### src/rtl/alu_regfile_pipe_if.sv
// Instruction/readback bundle for alu_regfile_pipe.
// Latency: none (wires only).
// Backpressure: none; the master owns instr_valid/instr/rd_addr, the slave owns results.
//
// Signals
//   instr_valid  instruction strobe (level or async edge, depending on the slave)
//   instr        {op[1:0], x, y, z}
//   rd_addr      readback register select
//   rd_data      architectural register contents at rd_addr
//   flag_c       carry / no-borrow of the last arithmetic op
//   flag_z       zero result of the last arithmetic op
//   wb_valid     one-cycle writeback pulse
//   wb_addr      register written when wb_valid is high
interface alu_regfile_pipe_if #(
  parameter int DATA_W = 8,
  parameter int NREGS  = 4
);
  localparam int RA_W    = $clog2(NREGS);
  localparam int INSTR_W = 2 + 3 * RA_W;

  logic               instr_valid;
  logic [INSTR_W-1:0] instr;
  logic [RA_W-1:0]    rd_addr;
  logic [DATA_W-1:0]  rd_data;
  logic               flag_c;
  logic               flag_z;
  logic               wb_valid;
  logic [RA_W-1:0]    wb_addr;

  modport master (
    output instr_valid,
    output instr,
    output rd_addr,
    input  rd_data,
    input  flag_c,
    input  flag_z,
    input  wb_valid,
    input  wb_addr
  );

  modport slave (
    input  instr_valid,
    input  instr,
    input  rd_addr,
    output rd_data,
    output flag_c,
    output flag_z,
    output wb_valid,
    output wb_addr
  );
endinterface

### src/rtl/alu_regfile_pipe.sv
// Register-file mini ALU, two stages: execute-latch on accept, register writeback next edge.
// Latency: writeback (wb_valid, register, flags) one clock after the accepting edge.
// Backpressure: none; accepts every qualifying edge at full rate, never stalls.
//
// Ports
//   clk    system clock
//   rst_n  asynchronous active-low reset
//   bus    slave side of alu_regfile_pipe_if (instr_valid, instr, rd_addr in;
//          rd_data, flag_c, flag_z, wb_valid, wb_addr out)
// Parameters
//   DATA_W       register width (>= 2*RA_W + 1)
//   NREGS        register count, power of two, >= 2
//   STROBE_EDGE  1: instr_valid is asynchronous, synchronised and rising-edge detected
//                0: instr_valid is a synchronous per-clock level
module alu_regfile_pipe #(
  parameter int DATA_W      = 8,
  parameter int NREGS       = 4,
  parameter int STROBE_EDGE = 1
) (
  input  logic          clk,
  input  logic          rst_n,
  alu_regfile_pipe_if.slave bus
);

  localparam int RA_W    = $clog2(NREGS);
  localparam int IMM_W   = 2 * RA_W;
  localparam int INSTR_W = 2 + 3 * RA_W;

  typedef enum logic [1:0] {
    OP_LDI = 2'b00,
    OP_SHL = 2'b01,
    OP_ADD = 2'b10,
    OP_SUB = 2'b11
  } op_e;

  // ---------------------------------------------------------------------
  // Accept qualification
  // ---------------------------------------------------------------------
  logic accept;

  if (STROBE_EDGE != 0) begin : g_strobe
    // The arming FSM waits until the synchroniser has really sampled the
    // input (two edges after reset) and then for one low sample, so a
    // strobe held high through reset release never produces an accept.
    typedef enum logic [1:0] {
      SY_FILL0    = 2'd0,
      SY_FILL1    = 2'd1,
      SY_WAIT_LOW = 2'd2,
      SY_ARMED    = 2'd3
    } sync_e;

    sync_e sy_q;
    sync_e sy_d;
    logic  s1;
    logic  s2;
    logic  s3;

    always_ff @(posedge clk or negedge rst_n) begin
      if (!rst_n) begin
        s1   <= 1'b0;
        s2   <= 1'b0;
        s3   <= 1'b0;
        sy_q <= SY_FILL0;
      end else begin
        s1   <= bus.instr_valid;
        s2   <= s1;
        s3   <= s2;
        sy_q <= sy_d;
      end
    end

    always_comb begin
      sy_d = sy_q;
      case (sy_q)
        SY_FILL0:    sy_d = SY_FILL1;
        SY_FILL1:    sy_d = SY_WAIT_LOW;
        SY_WAIT_LOW: if (!s2) sy_d = SY_ARMED;
        SY_ARMED:    sy_d = SY_ARMED;
        default:     sy_d = SY_FILL0;
      endcase
    end

    // One accept per synchronised rising edge.
    assign accept = (sy_q == SY_ARMED) & s2 & ~s3;
  end else begin : g_level
    assign accept = bus.instr_valid;
  end

  // ---------------------------------------------------------------------
  // Instruction decode
  // ---------------------------------------------------------------------
  op_e             in_op;
  logic [RA_W-1:0] in_x;
  logic [RA_W-1:0] in_y;
  logic [RA_W-1:0] in_z;
  logic [IMM_W-1:0] in_imm;

  assign in_op  = op_e'(bus.instr[INSTR_W-1 -: 2]);
  assign in_x   = bus.instr[3*RA_W-1 -: RA_W];
  assign in_y   = bus.instr[2*RA_W-1 -: RA_W];
  assign in_z   = bus.instr[RA_W-1:0];
  assign in_imm = bus.instr[3*RA_W-1:RA_W];    // {x, y}

  // ---------------------------------------------------------------------
  // Architectural state and pipeline registers
  // ---------------------------------------------------------------------
  logic [DATA_W-1:0] regs [NREGS];
  logic              flag_c_q;
  logic              flag_z_q;
  logic              wb_valid_q;
  logic [RA_W-1:0]   wb_addr_q;

  logic              e_vld;
  op_e               e_op;
  logic [RA_W-1:0]   e_z;
  logic [IMM_W-1:0]  e_imm;
  logic [DATA_W-1:0] e_a;
  logic [DATA_W-1:0] e_b;
  logic [DATA_W-1:0] e_zold;

  // Result of the instruction currently in W.
  logic [DATA_W-1:0] res;
  logic              res_c;
  logic              res_arith;
  logic [DATA_W:0]   arith_w;

  always_comb begin
    res       = '0;
    res_c     = 1'b0;
    res_arith = 1'b0;
    arith_w   = '0;
    case (e_op)
      OP_LDI: res = {{(DATA_W-IMM_W){1'b0}}, e_imm};
      OP_SHL: res = {e_zold[DATA_W-IMM_W-1:0], e_imm};
      OP_ADD: begin
        arith_w   = {1'b0, e_a} + {1'b0, e_b};
        res       = arith_w[DATA_W-1:0];
        res_c     = arith_w[DATA_W];
        res_arith = 1'b1;
      end
      OP_SUB: begin
        // The extra leading 1 survives exactly when A >= B (no borrow).
        arith_w   = {1'b1, e_a} - {1'b0, e_b};
        res       = arith_w[DATA_W-1:0];
        res_c     = arith_w[DATA_W];
        res_arith = 1'b1;
      end
      default: res = '0;
    endcase
  end

  // ---------------------------------------------------------------------
  // Operand fetch with forwarding: the instruction in W has not yet
  // reached the register file on the edge that accepts its successor.
  // ---------------------------------------------------------------------
  logic [DATA_W-1:0] op_a;
  logic [DATA_W-1:0] op_b;
  logic [DATA_W-1:0] op_zold;

  always_comb begin
    op_a    = regs[in_y];
    op_b    = regs[in_x];
    op_zold = regs[in_z];
    if (e_vld) begin
      if (e_z == in_y) op_a    = res;
      if (e_z == in_x) op_b    = res;
      if (e_z == in_z) op_zold = res;
    end
  end

  // Stage E: capture the accepted instruction and its operands.
  always_ff @(posedge clk or negedge rst_n) begin
    if (!rst_n) begin
      e_vld  <= 1'b0;
      e_op   <= OP_LDI;
      e_z    <= '0;
      e_imm  <= '0;
      e_a    <= '0;
      e_b    <= '0;
      e_zold <= '0;
    end else begin
      e_vld <= accept;
      if (accept) begin
        e_op   <= in_op;
        e_z    <= in_z;
        e_imm  <= in_imm;
        e_a    <= op_a;
        e_b    <= op_b;
        e_zold <= op_zold;
      end
    end
  end

  // Stage W: commit result, flags and the writeback pulse together.
  always_ff @(posedge clk or negedge rst_n) begin
    if (!rst_n) begin
      for (int i = 0; i < NREGS; i++) begin
        regs[i] <= '0;
      end
      flag_c_q   <= 1'b0;
      flag_z_q   <= 1'b0;
      wb_valid_q <= 1'b0;
      wb_addr_q  <= '0;
    end else begin
      wb_valid_q <= e_vld;
      if (e_vld) begin
        regs[e_z] <= res;
        wb_addr_q <= e_z;
        if (res_arith) begin
          flag_c_q <= res_c;
          flag_z_q <= (res == '0);
        end
      end
    end
  end

  // ---------------------------------------------------------------------
  // Outputs
  // ---------------------------------------------------------------------
  assign bus.rd_data  = regs[bus.rd_addr];
  assign bus.flag_c   = flag_c_q;
  assign bus.flag_z   = flag_z_q;
  assign bus.wb_valid = wb_valid_q;
  assign bus.wb_addr  = wb_addr_q;

endmodule

### src/flat_wrapper.sv
// flat-port wrapper written by rule: the top's interface ports become plain ports
module alu_regfile_pipe_flat 
#(
  parameter int DATA_W      = 8,
  parameter int NREGS       = 4,
  parameter int STROBE_EDGE = 1
)
  (clk, rst_n, bus_instr_valid, bus_instr, bus_rd_addr, bus_rd_data, bus_flag_c, bus_flag_z, bus_wb_valid, bus_wb_addr);
  alu_regfile_pipe_if #(.DATA_W(DATA_W), .NREGS(NREGS)) bus_i ();
  input  logic clk;
  input  logic rst_n;
  input wire logic [$bits(bus_i.instr_valid)-1:0] bus_instr_valid;
  input wire logic [$bits(bus_i.instr)-1:0] bus_instr;
  input wire logic [$bits(bus_i.rd_addr)-1:0] bus_rd_addr;
  output wire logic [$bits(bus_i.rd_data)-1:0] bus_rd_data;
  output wire logic [$bits(bus_i.flag_c)-1:0] bus_flag_c;
  output wire logic [$bits(bus_i.flag_z)-1:0] bus_flag_z;
  output wire logic [$bits(bus_i.wb_valid)-1:0] bus_wb_valid;
  output wire logic [$bits(bus_i.wb_addr)-1:0] bus_wb_addr;
  assign bus_i.instr_valid = bus_instr_valid;
  assign bus_i.instr = bus_instr;
  assign bus_i.rd_addr = bus_rd_addr;
  assign bus_rd_data = bus_i.rd_data;
  assign bus_flag_c = bus_i.flag_c;
  assign bus_flag_z = bus_i.flag_z;
  assign bus_wb_valid = bus_i.wb_valid;
  assign bus_wb_addr = bus_i.wb_addr;
  alu_regfile_pipe #(.DATA_W(DATA_W), .NREGS(NREGS), .STROBE_EDGE(STROBE_EDGE)) u_core (.clk(clk), .rst_n(rst_n), .bus(bus_i));
endmodule
### config.mk
export PLATFORM = asap7
export DESIGN_NAME = alu_regfile_pipe_flat
export DESIGN_NICKNAME = d
export VERILOG_FILES = /design/src/rtl/alu_regfile_pipe_if.sv /design/src/rtl/alu_regfile_pipe.sv /design/src/flat_wrapper.sv
export SDC_FILE = /design/constraint.sdc
export NUM_CORES = 1
export LEC_CHECK = 0
export BUFFER_PORTS_ARGS = -buffer_cell BUFx2_ASAP7_75t_R
export CORE_AREA = 1.2 1.2 14.4 14.6
export CORNER = WC
export DETAILED_ROUTE_END_ITERATION = 10
export DIE_AREA = 0 0 15.6 15.8
export GPL_TIMING_DRIVEN = 0
export PLACE_DENSITY_LB_ADDON = 0.2
export SETUP_SLACK_MARGIN = 5.0
export SLEW_MARGIN = 20
export SYNTH_ARGS = -nofsm -noshare
export SYNTH_HDL_FRONTEND = slang
export SYNTH_SLANG_ARGS = --single-unit
### constraint.sdc
# times in ps, capacitances in fF
create_clock -name clk -period 900 [get_ports clk]
set_input_delay 90 -clock clk [delete_from_list [all_inputs] [get_ports clk]]
set_output_delay 90 -clock clk [all_outputs]
set_load 1 [all_outputs]
==> flow_summary.yaml, run 1 <==
run_status:
  outcome: "finished, final reports clean"
worst_setup_path:
  critPathRequiredTime_ps: 964
  crit_arrival_ps: 865
  cpLargestDelayFamily: "compound AO/OA/AOI/OAI gates"
  crit_type: "flip-flop to flip-flop"
  path_buf_inv: 2
  end_kind: "flip-flop"
  crit_fanout: 6
  slowest_delay_ps: 128
  cpMaxStageDelayCell: "DFFASRHQNx1"
  setup.worst_path.start: "u_core.e_a[1]"
  timing.rr.start: "u_core.e_a[1]"
  path_cells: "OA211x2, OR3x1, AO221x1, MAJx2, MAJx2, INVx1, FAx1, OAI22x1, AO31x2, AOI221x1, AND5x1, AO32x1, BUFx3"
  crit_top_cell: "MAJx2"
  startpoint_type: "flip-flop"
layout:
  fillerInstances: 953
  final_cell_mix: "NAND2x1, INVx1, DFFASRHQNx1, TIEHIx1, BUFx2"
  drive_gt1_share_pct: 35.6
  diodes: 0
  layout.nets: 717
  design_area_um2: 86.3
  final_common_cell: "NAND2x1"
  area_growth_pct: 13.3
placed_design:
  dpl.hpwl_mm: 1.34
  io_buffers: 22
  gp_congestion: 0.630
  place_area_um2: 84.4
route:
  first_pass_iters: 4
  ant_nets: 0
  viasPerCell: 7.07
  post-route-drc-count: 0
  routed_wl_mm: 1.70
  wl_per_cell_um: 2.11
  drt_iter0_markers: 188
  vias: 5686
sta:
  hold_violations: 0
  rsz0062_at_grt: "no"
  fmax_mhz: 1250
  fin_skew_ps: 6.48
  setup-tns-final_ps: 0
  tightestPinTransition_ps: 125
  post-route-period-util_pct: 88.9
  relSlewSlack_pct: 61.0
  setup_viol: 0
  fin_crit_ps: 800
  drv_slew: 0
global_routing:
  grt_max_degree: 31
  grt_pass1_vias: 5253
  grt_util_all_layers_pct: 8.51
  grt_overflow: 0
  grt_first_pass_wirelength_mm: 2.67
die:
  rows: 49
  die_y_um: 15.8
  die_w_um: 15.6
  core_area_um2: 174
  dieArea_um2: 246
  io_pins: 26
  initial_core_util_pct: 43.9
logic_synthesis:
  synth-xor-area-share_pct: 4.00
  synth-simple-area-share_pct: 22.1
  ys_ff_latch: 71
  synth_compound_area_share_pct: 27.2
  synth_fa_ha_area_share_pct: 2.70
  yosysWarnings: 1
  ys.flop_type: "DFFASRHQNx1"
  synth.distinct_cells: 41
  synthCells: 594
  synth_comb_area_leader: "compound AO/OA/AOI/OAI gates"
  yosysSeqAreaShare_pct: 35.3
  ys_async_sr_fraction_pct: 100
  avgSynthCellArea_um2: 0.128
  netlist_area_um2: 76.2
pwr:
  irDropWorstVdd_v: 0.000961
  cellPowerDensity_mw_per_mm2: 4260
  p_leak_nw: 775
clocking:
  insertion_delay_ps: 94
  cts_resized: 0
  htreeDepth: 3
  cts_tree: "done"
  numCtsBuffers: 9
  cts_root_buffer: "BUFx4"
  clock_sinks: 71
  cts_buffer_depth: 2
  cts.clk_slew.worst_paths_ps: 33
worst_hold_path:
  holdCritPathClass: "input pin to flip-flop"
  min_from: "bus_instr_valid"
run:
  maxCapViolCount: 0
metal layers:
layer / wire, um / vias up / track usage, %
M1: - / 2151 / -
M2: 664 / 3189 / 19.4
M3: 864 / 308 / 18.0
M4: 124 / 38 / 1.58
M5: 41 / 0 / 2.26
M6: 0 / 0 / 0
M7: 0 / - / 0
report_power, final:
group	total, mW	internal (mW)	switching [mW]
Sequential	0.129	0.0998	0.0286
Clock	0.0515	0.0259	0.0256
Combinational	0.188	0.100	0.0871
cells in the mapped netlist, drive strengths merged, types with 6 or more instances:
cell type | count | area share, %
XNOR2 | 13 | 2.7
NAND2 | 88 | 10
AO21 | 54 | 6.2
XOR2 | 6 | 1.3
OR3 | 29 | 3.3
DFFASRHQN | 71 | 35
AOI211 | 6 | 1.4
MAJ | 11 | 1.9
AND2 | 25 | 2.9
NOR2 | 20 | 2.3
OA21 | 40 | 5.4
BUF | 41 | 4.1
AND3 | 6 | 0.69
OA211 | 61 | 9.3
INV | 78 | 4.6
cell type report:
type                    count  area (um2)  share of cell area [%]
inverters                  78        3.48                    4.04
tie cells                  71        3.11                    3.60
plain buffers              41        3.13                    3.63
clock inverters             2       0.146                   0.169
clock buffers              14        1.62                    1.87
well taps                  98        2.86                    3.31
multi-input cells         403        42.6                    49.4
repair buffers             26        2.42                    2.80
flip-flops and latches     71        26.9                    31.2
through the flow:
stage | hold slack, ps | setup WS (ps) | power [mW] | cells | utilization, %
finish | 20.0 | 99.6 | 0.368 | 804 | 49.7
CTS | 16.9 | 103 | 0.368 | 804 | 49.7
global placement | 67.7 | 114 | 0.313 | 784 | 48.2
global route | 12.9 | 79.1 | 0.382 | 804 | 49.7
detailed placement | 68.3 | 111 | 0.317 | 786 | 48.6
floorplan | 61.8 | 170 | 0.288 | 664 | -
sequential cells by signal, summed over array words and instances (netlist names):
| signal | count |
|---|---|
| u_core.g_strobe.s2 | 1 |
| u_core.bus.flag_c | 1 |
| u_core.e_b | 8 |
| u_core.e_a | 8 |
| u_core.bus.flag_z | 1 |
| u_core.g_strobe.s1 | 1 |
| u_core.e_vld | 1 |
| u_core.e_zold | 4 |
| u_core.regs | 32 |
| u_core.bus.wb_valid | 1 |
| u_core.bus.wb_addr | 2 |
| u_core.e_z | 2 |
| u_core.g_strobe.sy_q | 2 |
| u_core.e_imm | 4 |
| u_core.g_strobe.s3 | 1 |
| u_core.e_op | 2 |
kinds of logic after synthesis:
| group | Yosys count |
|---|---|
| and+or+nand+nor | 184 |
| buffers and inverters | 119 |
| AOI/OAI and AO/OA | 186 |
| DFF | 71 |
| xor gates and xnor gates | 19 |
| adders and majority gates | 14 |
| other | 1 |
path summary, 6_finish.rpt:
path,depth (start not counted),slack [ps],endpoint
worst min-delay path,2,20,u_core.g_strobe.s1
worst min register to register,1,64,u_core.g_strobe.s2
worst max-delay path,13,100,u_core.bus.flag_z
worst max register to register,13,100,u_core.bus.flag_z
max in group asynchronous,4,744,u_core.regs[10]
min in group asynchronous,2,21,u_core.e_b[1]
what timing repair did:
action                                  4_1_cts  5_1_grt
hold endpoints to repair                      8        0
setup buffers                                 0        0
endpoints found under the setup margin        0        0
hold buffers                                  2        0
Note: power is estimated with default switching activity, not from simulation.
==> run 2: changes to the inputs <==
--- a/config.mk
+++ b/config.mk
@@ -6,10 +6,10 @@
 export NUM_CORES = 1
 export LEC_CHECK = 0
 export BUFFER_PORTS_ARGS = -buffer_cell BUFx2_ASAP7_75t_R
-export CORE_AREA = 1.2 1.2 14.4 14.6
+export CORE_AREA = 1.2 1.2 13.7 13.9
 export CORNER = WC
 export DETAILED_ROUTE_END_ITERATION = 10
-export DIE_AREA = 0 0 15.6 15.8
+export DIE_AREA = 0 0 14.9 15.1
 export GPL_TIMING_DRIVEN = 0
 export PLACE_DENSITY_LB_ADDON = 0.2
 export SETUP_SLACK_MARGIN = 5.0
==> run 2 against run 1 <==
Maximum frequency grew 0.28%. Register-to-register slack better by 2 ps. Flip-flop and latch count unchanged. Via count decreased by 1.6%. Critical path type unchanged. Cell count fell by 0.75%. Critical endpoint unchanged. Power shrank 0.86%. Sequential power about the same. Routed wire length shrank 4.2%.
==> flow_summary.yaml, run 2 (synthesis results as in run 1) <==
run_status:
  outcome: "finished, final reports clean"
global_routing:
  grt_util_all_layers_pct: 8.97
  grt_pass1_vias: 5192
  grt_first_pass_wirelength_mm: 2.59
  m3_usage_pct: 19.1
  grtUsagem4_pct: 1.73
  grt_overflow: 0
  grt_max_degree: 33
  grt.busiest_layer: "M2"
  grt.m2_usage_pct: 20.1
sta:
  setup_viol: 0
  fin_crit_ps: 798
  fmax_mhz: 1250
  post-route-period-util_pct: 88.7
  fin_skew_ps: 6.75
  drv_slew: 0
  rsz0062_at_grt: "no"
  hold_violations: 0
  setup-tns-final_ps: 0
  relSlewSlack_pct: 60.2
  tightestPinTransition_ps: 127
layout:
  fillerInstances: 840
  reg.largest.list: "u_core.regs (32), u_core.e_a (8), u_core.e_b (8)"
  largest_reg_flops: 32
  final_common_cell: "NAND2x1"
  area_growth_pct: 12.9
  top_register: "u_core.regs"
  diodes: 0
  drive_gt1_share_pct: 35.6
  final_util_pct: 55.8
  layout.nets: 717
  final_cell_mix: "NAND2x1, INVx1, DFFASRHQNx1, TIEHIx1, BUFx2"
worst_setup_path:
  timing.rr.start: "u_core.e_a[1]"
  slowest_delay_ps: 126
  crit_arrival_ps: 863
  r2r_end: "u_core.bus.flag_z"
  crit_type: "flip-flop to flip-flop"
  crit_top_cell: "MAJx2"
  startpoint_type: "flip-flop"
  cpLargestDelayFamily: "compound AO/OA/AOI/OAI gates"
  cpMaxStageDelayCell: "DFFASRHQNx1"
  path_buf_inv: 2
  crit_fanout: 6
  rr_worst_depth: 13
  r2r_setup_slack_ps: 102
  end_kind: "flip-flop"
  path_cells: "OA211x2, OR3x1, AO221x1, MAJx2, MAJx2, INVx1, FAx1, OAI22x1, AO31x2, AOI221x1, AND5x1, AO32x1, BUFx3"
  critPathRequiredTime_ps: 964
clocking:
  htreeDepth: 3
  clock_sinks: 71
  cts_root_buffer: "BUFx4"
  cts.clk_slew.worst_paths_ps: 33
  cts_resized: 0
  cts_tree: "done"
  cts_buffer_depth: 2
  insertion_delay_ps: 93
  numCtsBuffers: 9
  hold_buffers: 2
  cts_setup_buffers: 0
placed_design:
  gp_congestion: 0.635
  io_buffers: 22
  dpl.hpwl_mm: 1.29
die:
  initial_core_util_pct: 49.4
  core_area_um2: 154
  die_w_um: 14.9
  rows: 46
  dieArea_um2: 225
  io_pins: 26
  die_y_um: 15.1
run:
  maxCapViolCount: 0
route:
  vias: 5593
  post-route-drc-count: 0
  viasPerCell: 7.01
  ant_nets: 0
  wl_m2_um: 626
  wl_m4_um: 126
  dr_wl_m3_um: 831
  wl_per_cell_um: 2.04
  first_pass_iters: 4
  routed_wl_mm: 1.62
  drt_iter0_markers: 124
pwr:
  cellPowerDensity_mw_per_mm2: 4240
  irDropWorstVdd_v: 0.000973
  p_leak_nw: 773
worst_hold_path:
  min_from: "bus_instr_valid"
  holdCritPathClass: "input pin to flip-flop"
  hold_depth: 2
  hold_end: "u_core.g_strobe.s1"
run 2: cell count changes in the layout (fill, tap and decap cells not counted):
cell,previous run,this run
BUFx2,62,63
BUFx8,2,1
INVx3,2,1
INVx4,0,1
run 2: how the worst max path moves through the flow:
stage,from,end,depth (start not counted)
after detailed placement,u_core.e_a[1],u_core.bus.flag_z,13
after CTS,u_core.e_a[1],u_core.bus.flag_z,13
after floorplan,u_core.e_a[1],u_core.bus.flag_z,13
after global placement,u_core.e_a[1],u_core.bus.flag_z,13
after global routing,u_core.e_a[1],u_core.bus.flag_z,13
final,u_core.e_a[1],u_core.bus.flag_z,13
run 2: worst register-to-register path, stage by stage (launching register included):
cell and delay, ps:
DFFASRHQNx1 126, OA211x2 80, OR3x1 61, AO221x1 62
MAJx2 49, MAJx2 43, INVx1 20, FAx1 68
OAI22x1 29, AO31x2 35, AOI221x1 56, AND5x1 79
AO32x1 40, BUFx3 25
run 2: layout make-up:
class / count / area [um2] / area share [%]
buffer: 41 / 3.13 / 3.64
clock buffer: 14 / 1.52 / 1.76
clock inverter: 2 / 0.160 / 0.186
inverter: 78 / 3.48 / 4.05
multi-input combinational: 403 / 42.6 / 49.6
sequential: 71 / 26.9 / 31.3
tap: 92 / 2.68 / 3.12
tie: 71 / 3.11 / 3.61
timing repair buffer: 26 / 2.42 / 2.81
run 2: report_power, final:
| group | switching, mW | internal, mW |
|---|---|---|
| sequential | 0.0285 | 0.0998 |
| clock | 0.0250 | 0.0239 |
| combinational | 0.0867 | 0.100 |
run 2: stage by stage:
stage	worst slack (ps)	hold WS [ps]	power [mW]	cells	instance area [um2]
after floorplan	170	61.8	0.288	664	79.3
after global placement	107	67.6	0.313	778	83.6
after detailed placement	104	68.4	0.316	780	84.2
after CTS	99.5	16.3	0.365	798	86.1
after global routing	82.1	12.7	0.380	798	86.1
final	102	19.9	0.365	798	86.1
run 2: routing by layer:
| layer | up-vias | share of wire [%] |
|---|---|---|
| M1 | 2151 | - |
| M2 | 3099 | 39 |
| M7 | - | 0 |
| M3 | 297 | 51 |
| M6 | 0 | 0 |
| M5 | 0 | 2.4 |
| M4 | 46 | 7.8 |
==> run 3: changes to the inputs <==
==> constraint.sdc (replaced) <==
# times in ps, capacitances in fF
create_clock -name clk -period 690 [get_ports clk]
set_input_delay 69 -clock clk [delete_from_list [all_inputs] [get_ports clk]]
set_output_delay 69 -clock clk [all_outputs]
set_load 1 [all_outputs]
==> run 3 against run 2 <==
Maximum frequency increased by 9.1%. Clock-buffer cell count down 1. The flow now finishes with violations (negative setup slack). Combinational power grew 35%. Utilization increased by 0.93 points. Flip-flop and latch count is the same. Critical path type unchanged. First-iteration DRC count up 13%. Routed wire length grew 0.86%. Clock power up 49%. Setup slack worse by 140 ps. Sequential power up 30%. Via count grew 2.5%.
==> flow_summary.yaml, run 3 (synthesis results as in run 1) <==
die:
  rows: 46
  io_pins: 26
  die_w_um: 14.9
  dieArea_um2: 225
  initial_core_util_pct: 49.4
  core_area_um2: 154
  die_y_um: 15.1
run:
  maxCapViolCount: 0
layout:
  final_util_pct: 56.7
  drive_gt1_share_pct: 37.1
  diodes: 0
  area_growth_pct: 14.8
  final_common_cell: "NAND2x1"
  reg.largest.list: "u_core.regs (32), u_core.e_a (8), u_core.e_b (8)"
  layout.nets: 731
  fin_cells: 812
  largest_reg_flops: 32
  final_cell_mix: "NAND2x1, INVx1, BUFx2"
  top_register: "u_core.regs"
  fillerInstances: 829
worst_setup_path:
  endpoint: "u_core.e_b[7]"
  crit_type: "flip-flop to flip-flop"
  r2r_setup_slack_ps: -42
  crit_fanout: 5
  end_kind: "flip-flop"
  setup.worst_path.start: "u_core.e_b[2]"
  critPathRequiredTime_ps: 758
  rr_worst_depth: 15
  r2r_end: "u_core.e_b[7]"
  crit_arrival_ps: 800
  startpoint_type: "flip-flop"
  timing.rr.start: "u_core.e_b[2]"
global_routing:
  grtUsagem4_pct: 1.88
  grt_overflow: 0
  grt_util_all_layers_pct: 8.96
  grt_first_pass_wirelength_mm: 2.59
  grt_pass1_vias: 5248
  grt.m2_usage_pct: 19.6
  m3_usage_pct: 19.0
  grt_max_degree: 32
  grt.busiest_layer: "M2"
sta:
  relSlewSlack_pct: 60.5
  tightestPinTransition_ps: 126
  fin_skew_ps: 6.92
  setup_viol: 7
  post-route-period-util_pct: 106
  fin_crit_ps: 732
  hold_violations: 0
  rsz0062_at_grt: "yes"
  drv_slew: 0
  fmax_mhz: 1370
  fin_ws_ps: -41.8
route:
  post-route-drc-count: 0
  viasPerCell: 7.06
  ant_nets: 0
  vias: 5733
  routed_wl_mm: 1.64
  wl_per_cell_um: 2.02
  first_pass_iters: 4
  drt_iter0_markers: 140
placed_design:
  dpl.hpwl_mm: 1.29
  io_buffers: 22
  dp.cells: 780
  gp_congestion: 0.632
pwr:
  power_uw: 493
  p_leak_nw: 796
  cellPowerDensity_mw_per_mm2: 5640
  irDropWorstVdd_v: 0.00131
clocking:
  cts_buffer_depth: 2
  cts.clk_slew.worst_paths_ps: 37
  htreeDepth: 3
  cts_root_buffer: "BUFx4"
  insertion_delay_ps: 95
  cts_tree: "done"
  clock_sinks: 71
  numCtsBuffers: 9
run_status:
  violations: "negative setup slack"
  outcome: "complete, but fails checks"
worst_hold_path:
  holdCritPathClass: "input pin to async pin"
run 3: metal layers:
| metal | routed length, um | up-vias |
|---|---|---|
| M1 | - | 2179 |
| M2 | 614 | 3181 |
| M3 | 831 | 326 |
| M4 | 145 | 47 |
| M5 | 47 | 0 |
| M6 | 0 | 0 |
| M7 | 0 | - |
run 3: through the flow:
step / TNS, ps / cell area [um2] / setup slack [ps] / hold slack, ps
CTS: -327 / 87.4 / -51.8 / 0.341
floorplan: -26.5 / 79.3 / -26.5 / 40.8
global placement: -380 / 83.6 / -91.2 / 68.0
detailed placement: -459 / 84.3 / -101 / 69.0
global route: -441 / 87.5 / -69.9 / 17.3
finish: -272 / 87.5 / -41.8 / 23.7
run 3: layout make-up:
class	instances	area (um2)	area share, %
Buffer	40	3.05	3.48
Clock buffer	13	1.71	1.95
Clock inverter	3	0.248	0.283
Inverter	78	3.53	4.03
Multi-Input combinational cell	403	42.6	48.7
Sequential cell	71	26.9	30.8
Tap cell	92	2.68	3.07
Tie cell	71	3.11	3.55
Timing Repair Buffer	41	3.62	4.13
run 3: how the worst min path moves through the flow:
stage	cells after the start	slack, ps	to
finish	3	24	u_core.e_b[7]
global route	3	17	u_core.g_strobe.s1
CTS	2	0.3	u_core.e_b[7]
detailed placement	1	69	u_core.g_strobe.s2
global placement	1	68	u_core.g_strobe.s2
floorplan	0	41	u_core.bus.flag_c
run 3: critical path, stage by stage, from the launching register on:
cell and delay, ps:
DFFASRHQNx1 97, BUFx6f 36, OA211x2 47, OR3x1 62, AO221x1 58, MAJx2 46
MAJx2 44, INVx2 15, FAx1 73, OAI22x1 34, AO31x2 44, AOI221x1 24
BUFx3 41, BUFx6f 27, AOI211x1 22, AO21x1 32
run 3: power by group:
part	internal [mW]	leakage (nW)	switching, mW	total, mW
Combinational	0.137	591	0.116	0.254
Clock	0.0379	34.8	0.0347	0.0727
Sequential	0.130	171	0.0364	0.167
Total	0.305	796	0.187	0.493
run 3: what timing repair did:
| item | CTS | global route |
|---|---|---|
| pin swaps | 3 | 3 |
| hold buffers | 4 | 1 |
| endpoints found under the setup margin | 7 | 7 |
| setup buffers | 10 | 2 |
| hold endpoints to repair | 16 | 14 |
| resized for setup | 3 | 0 |
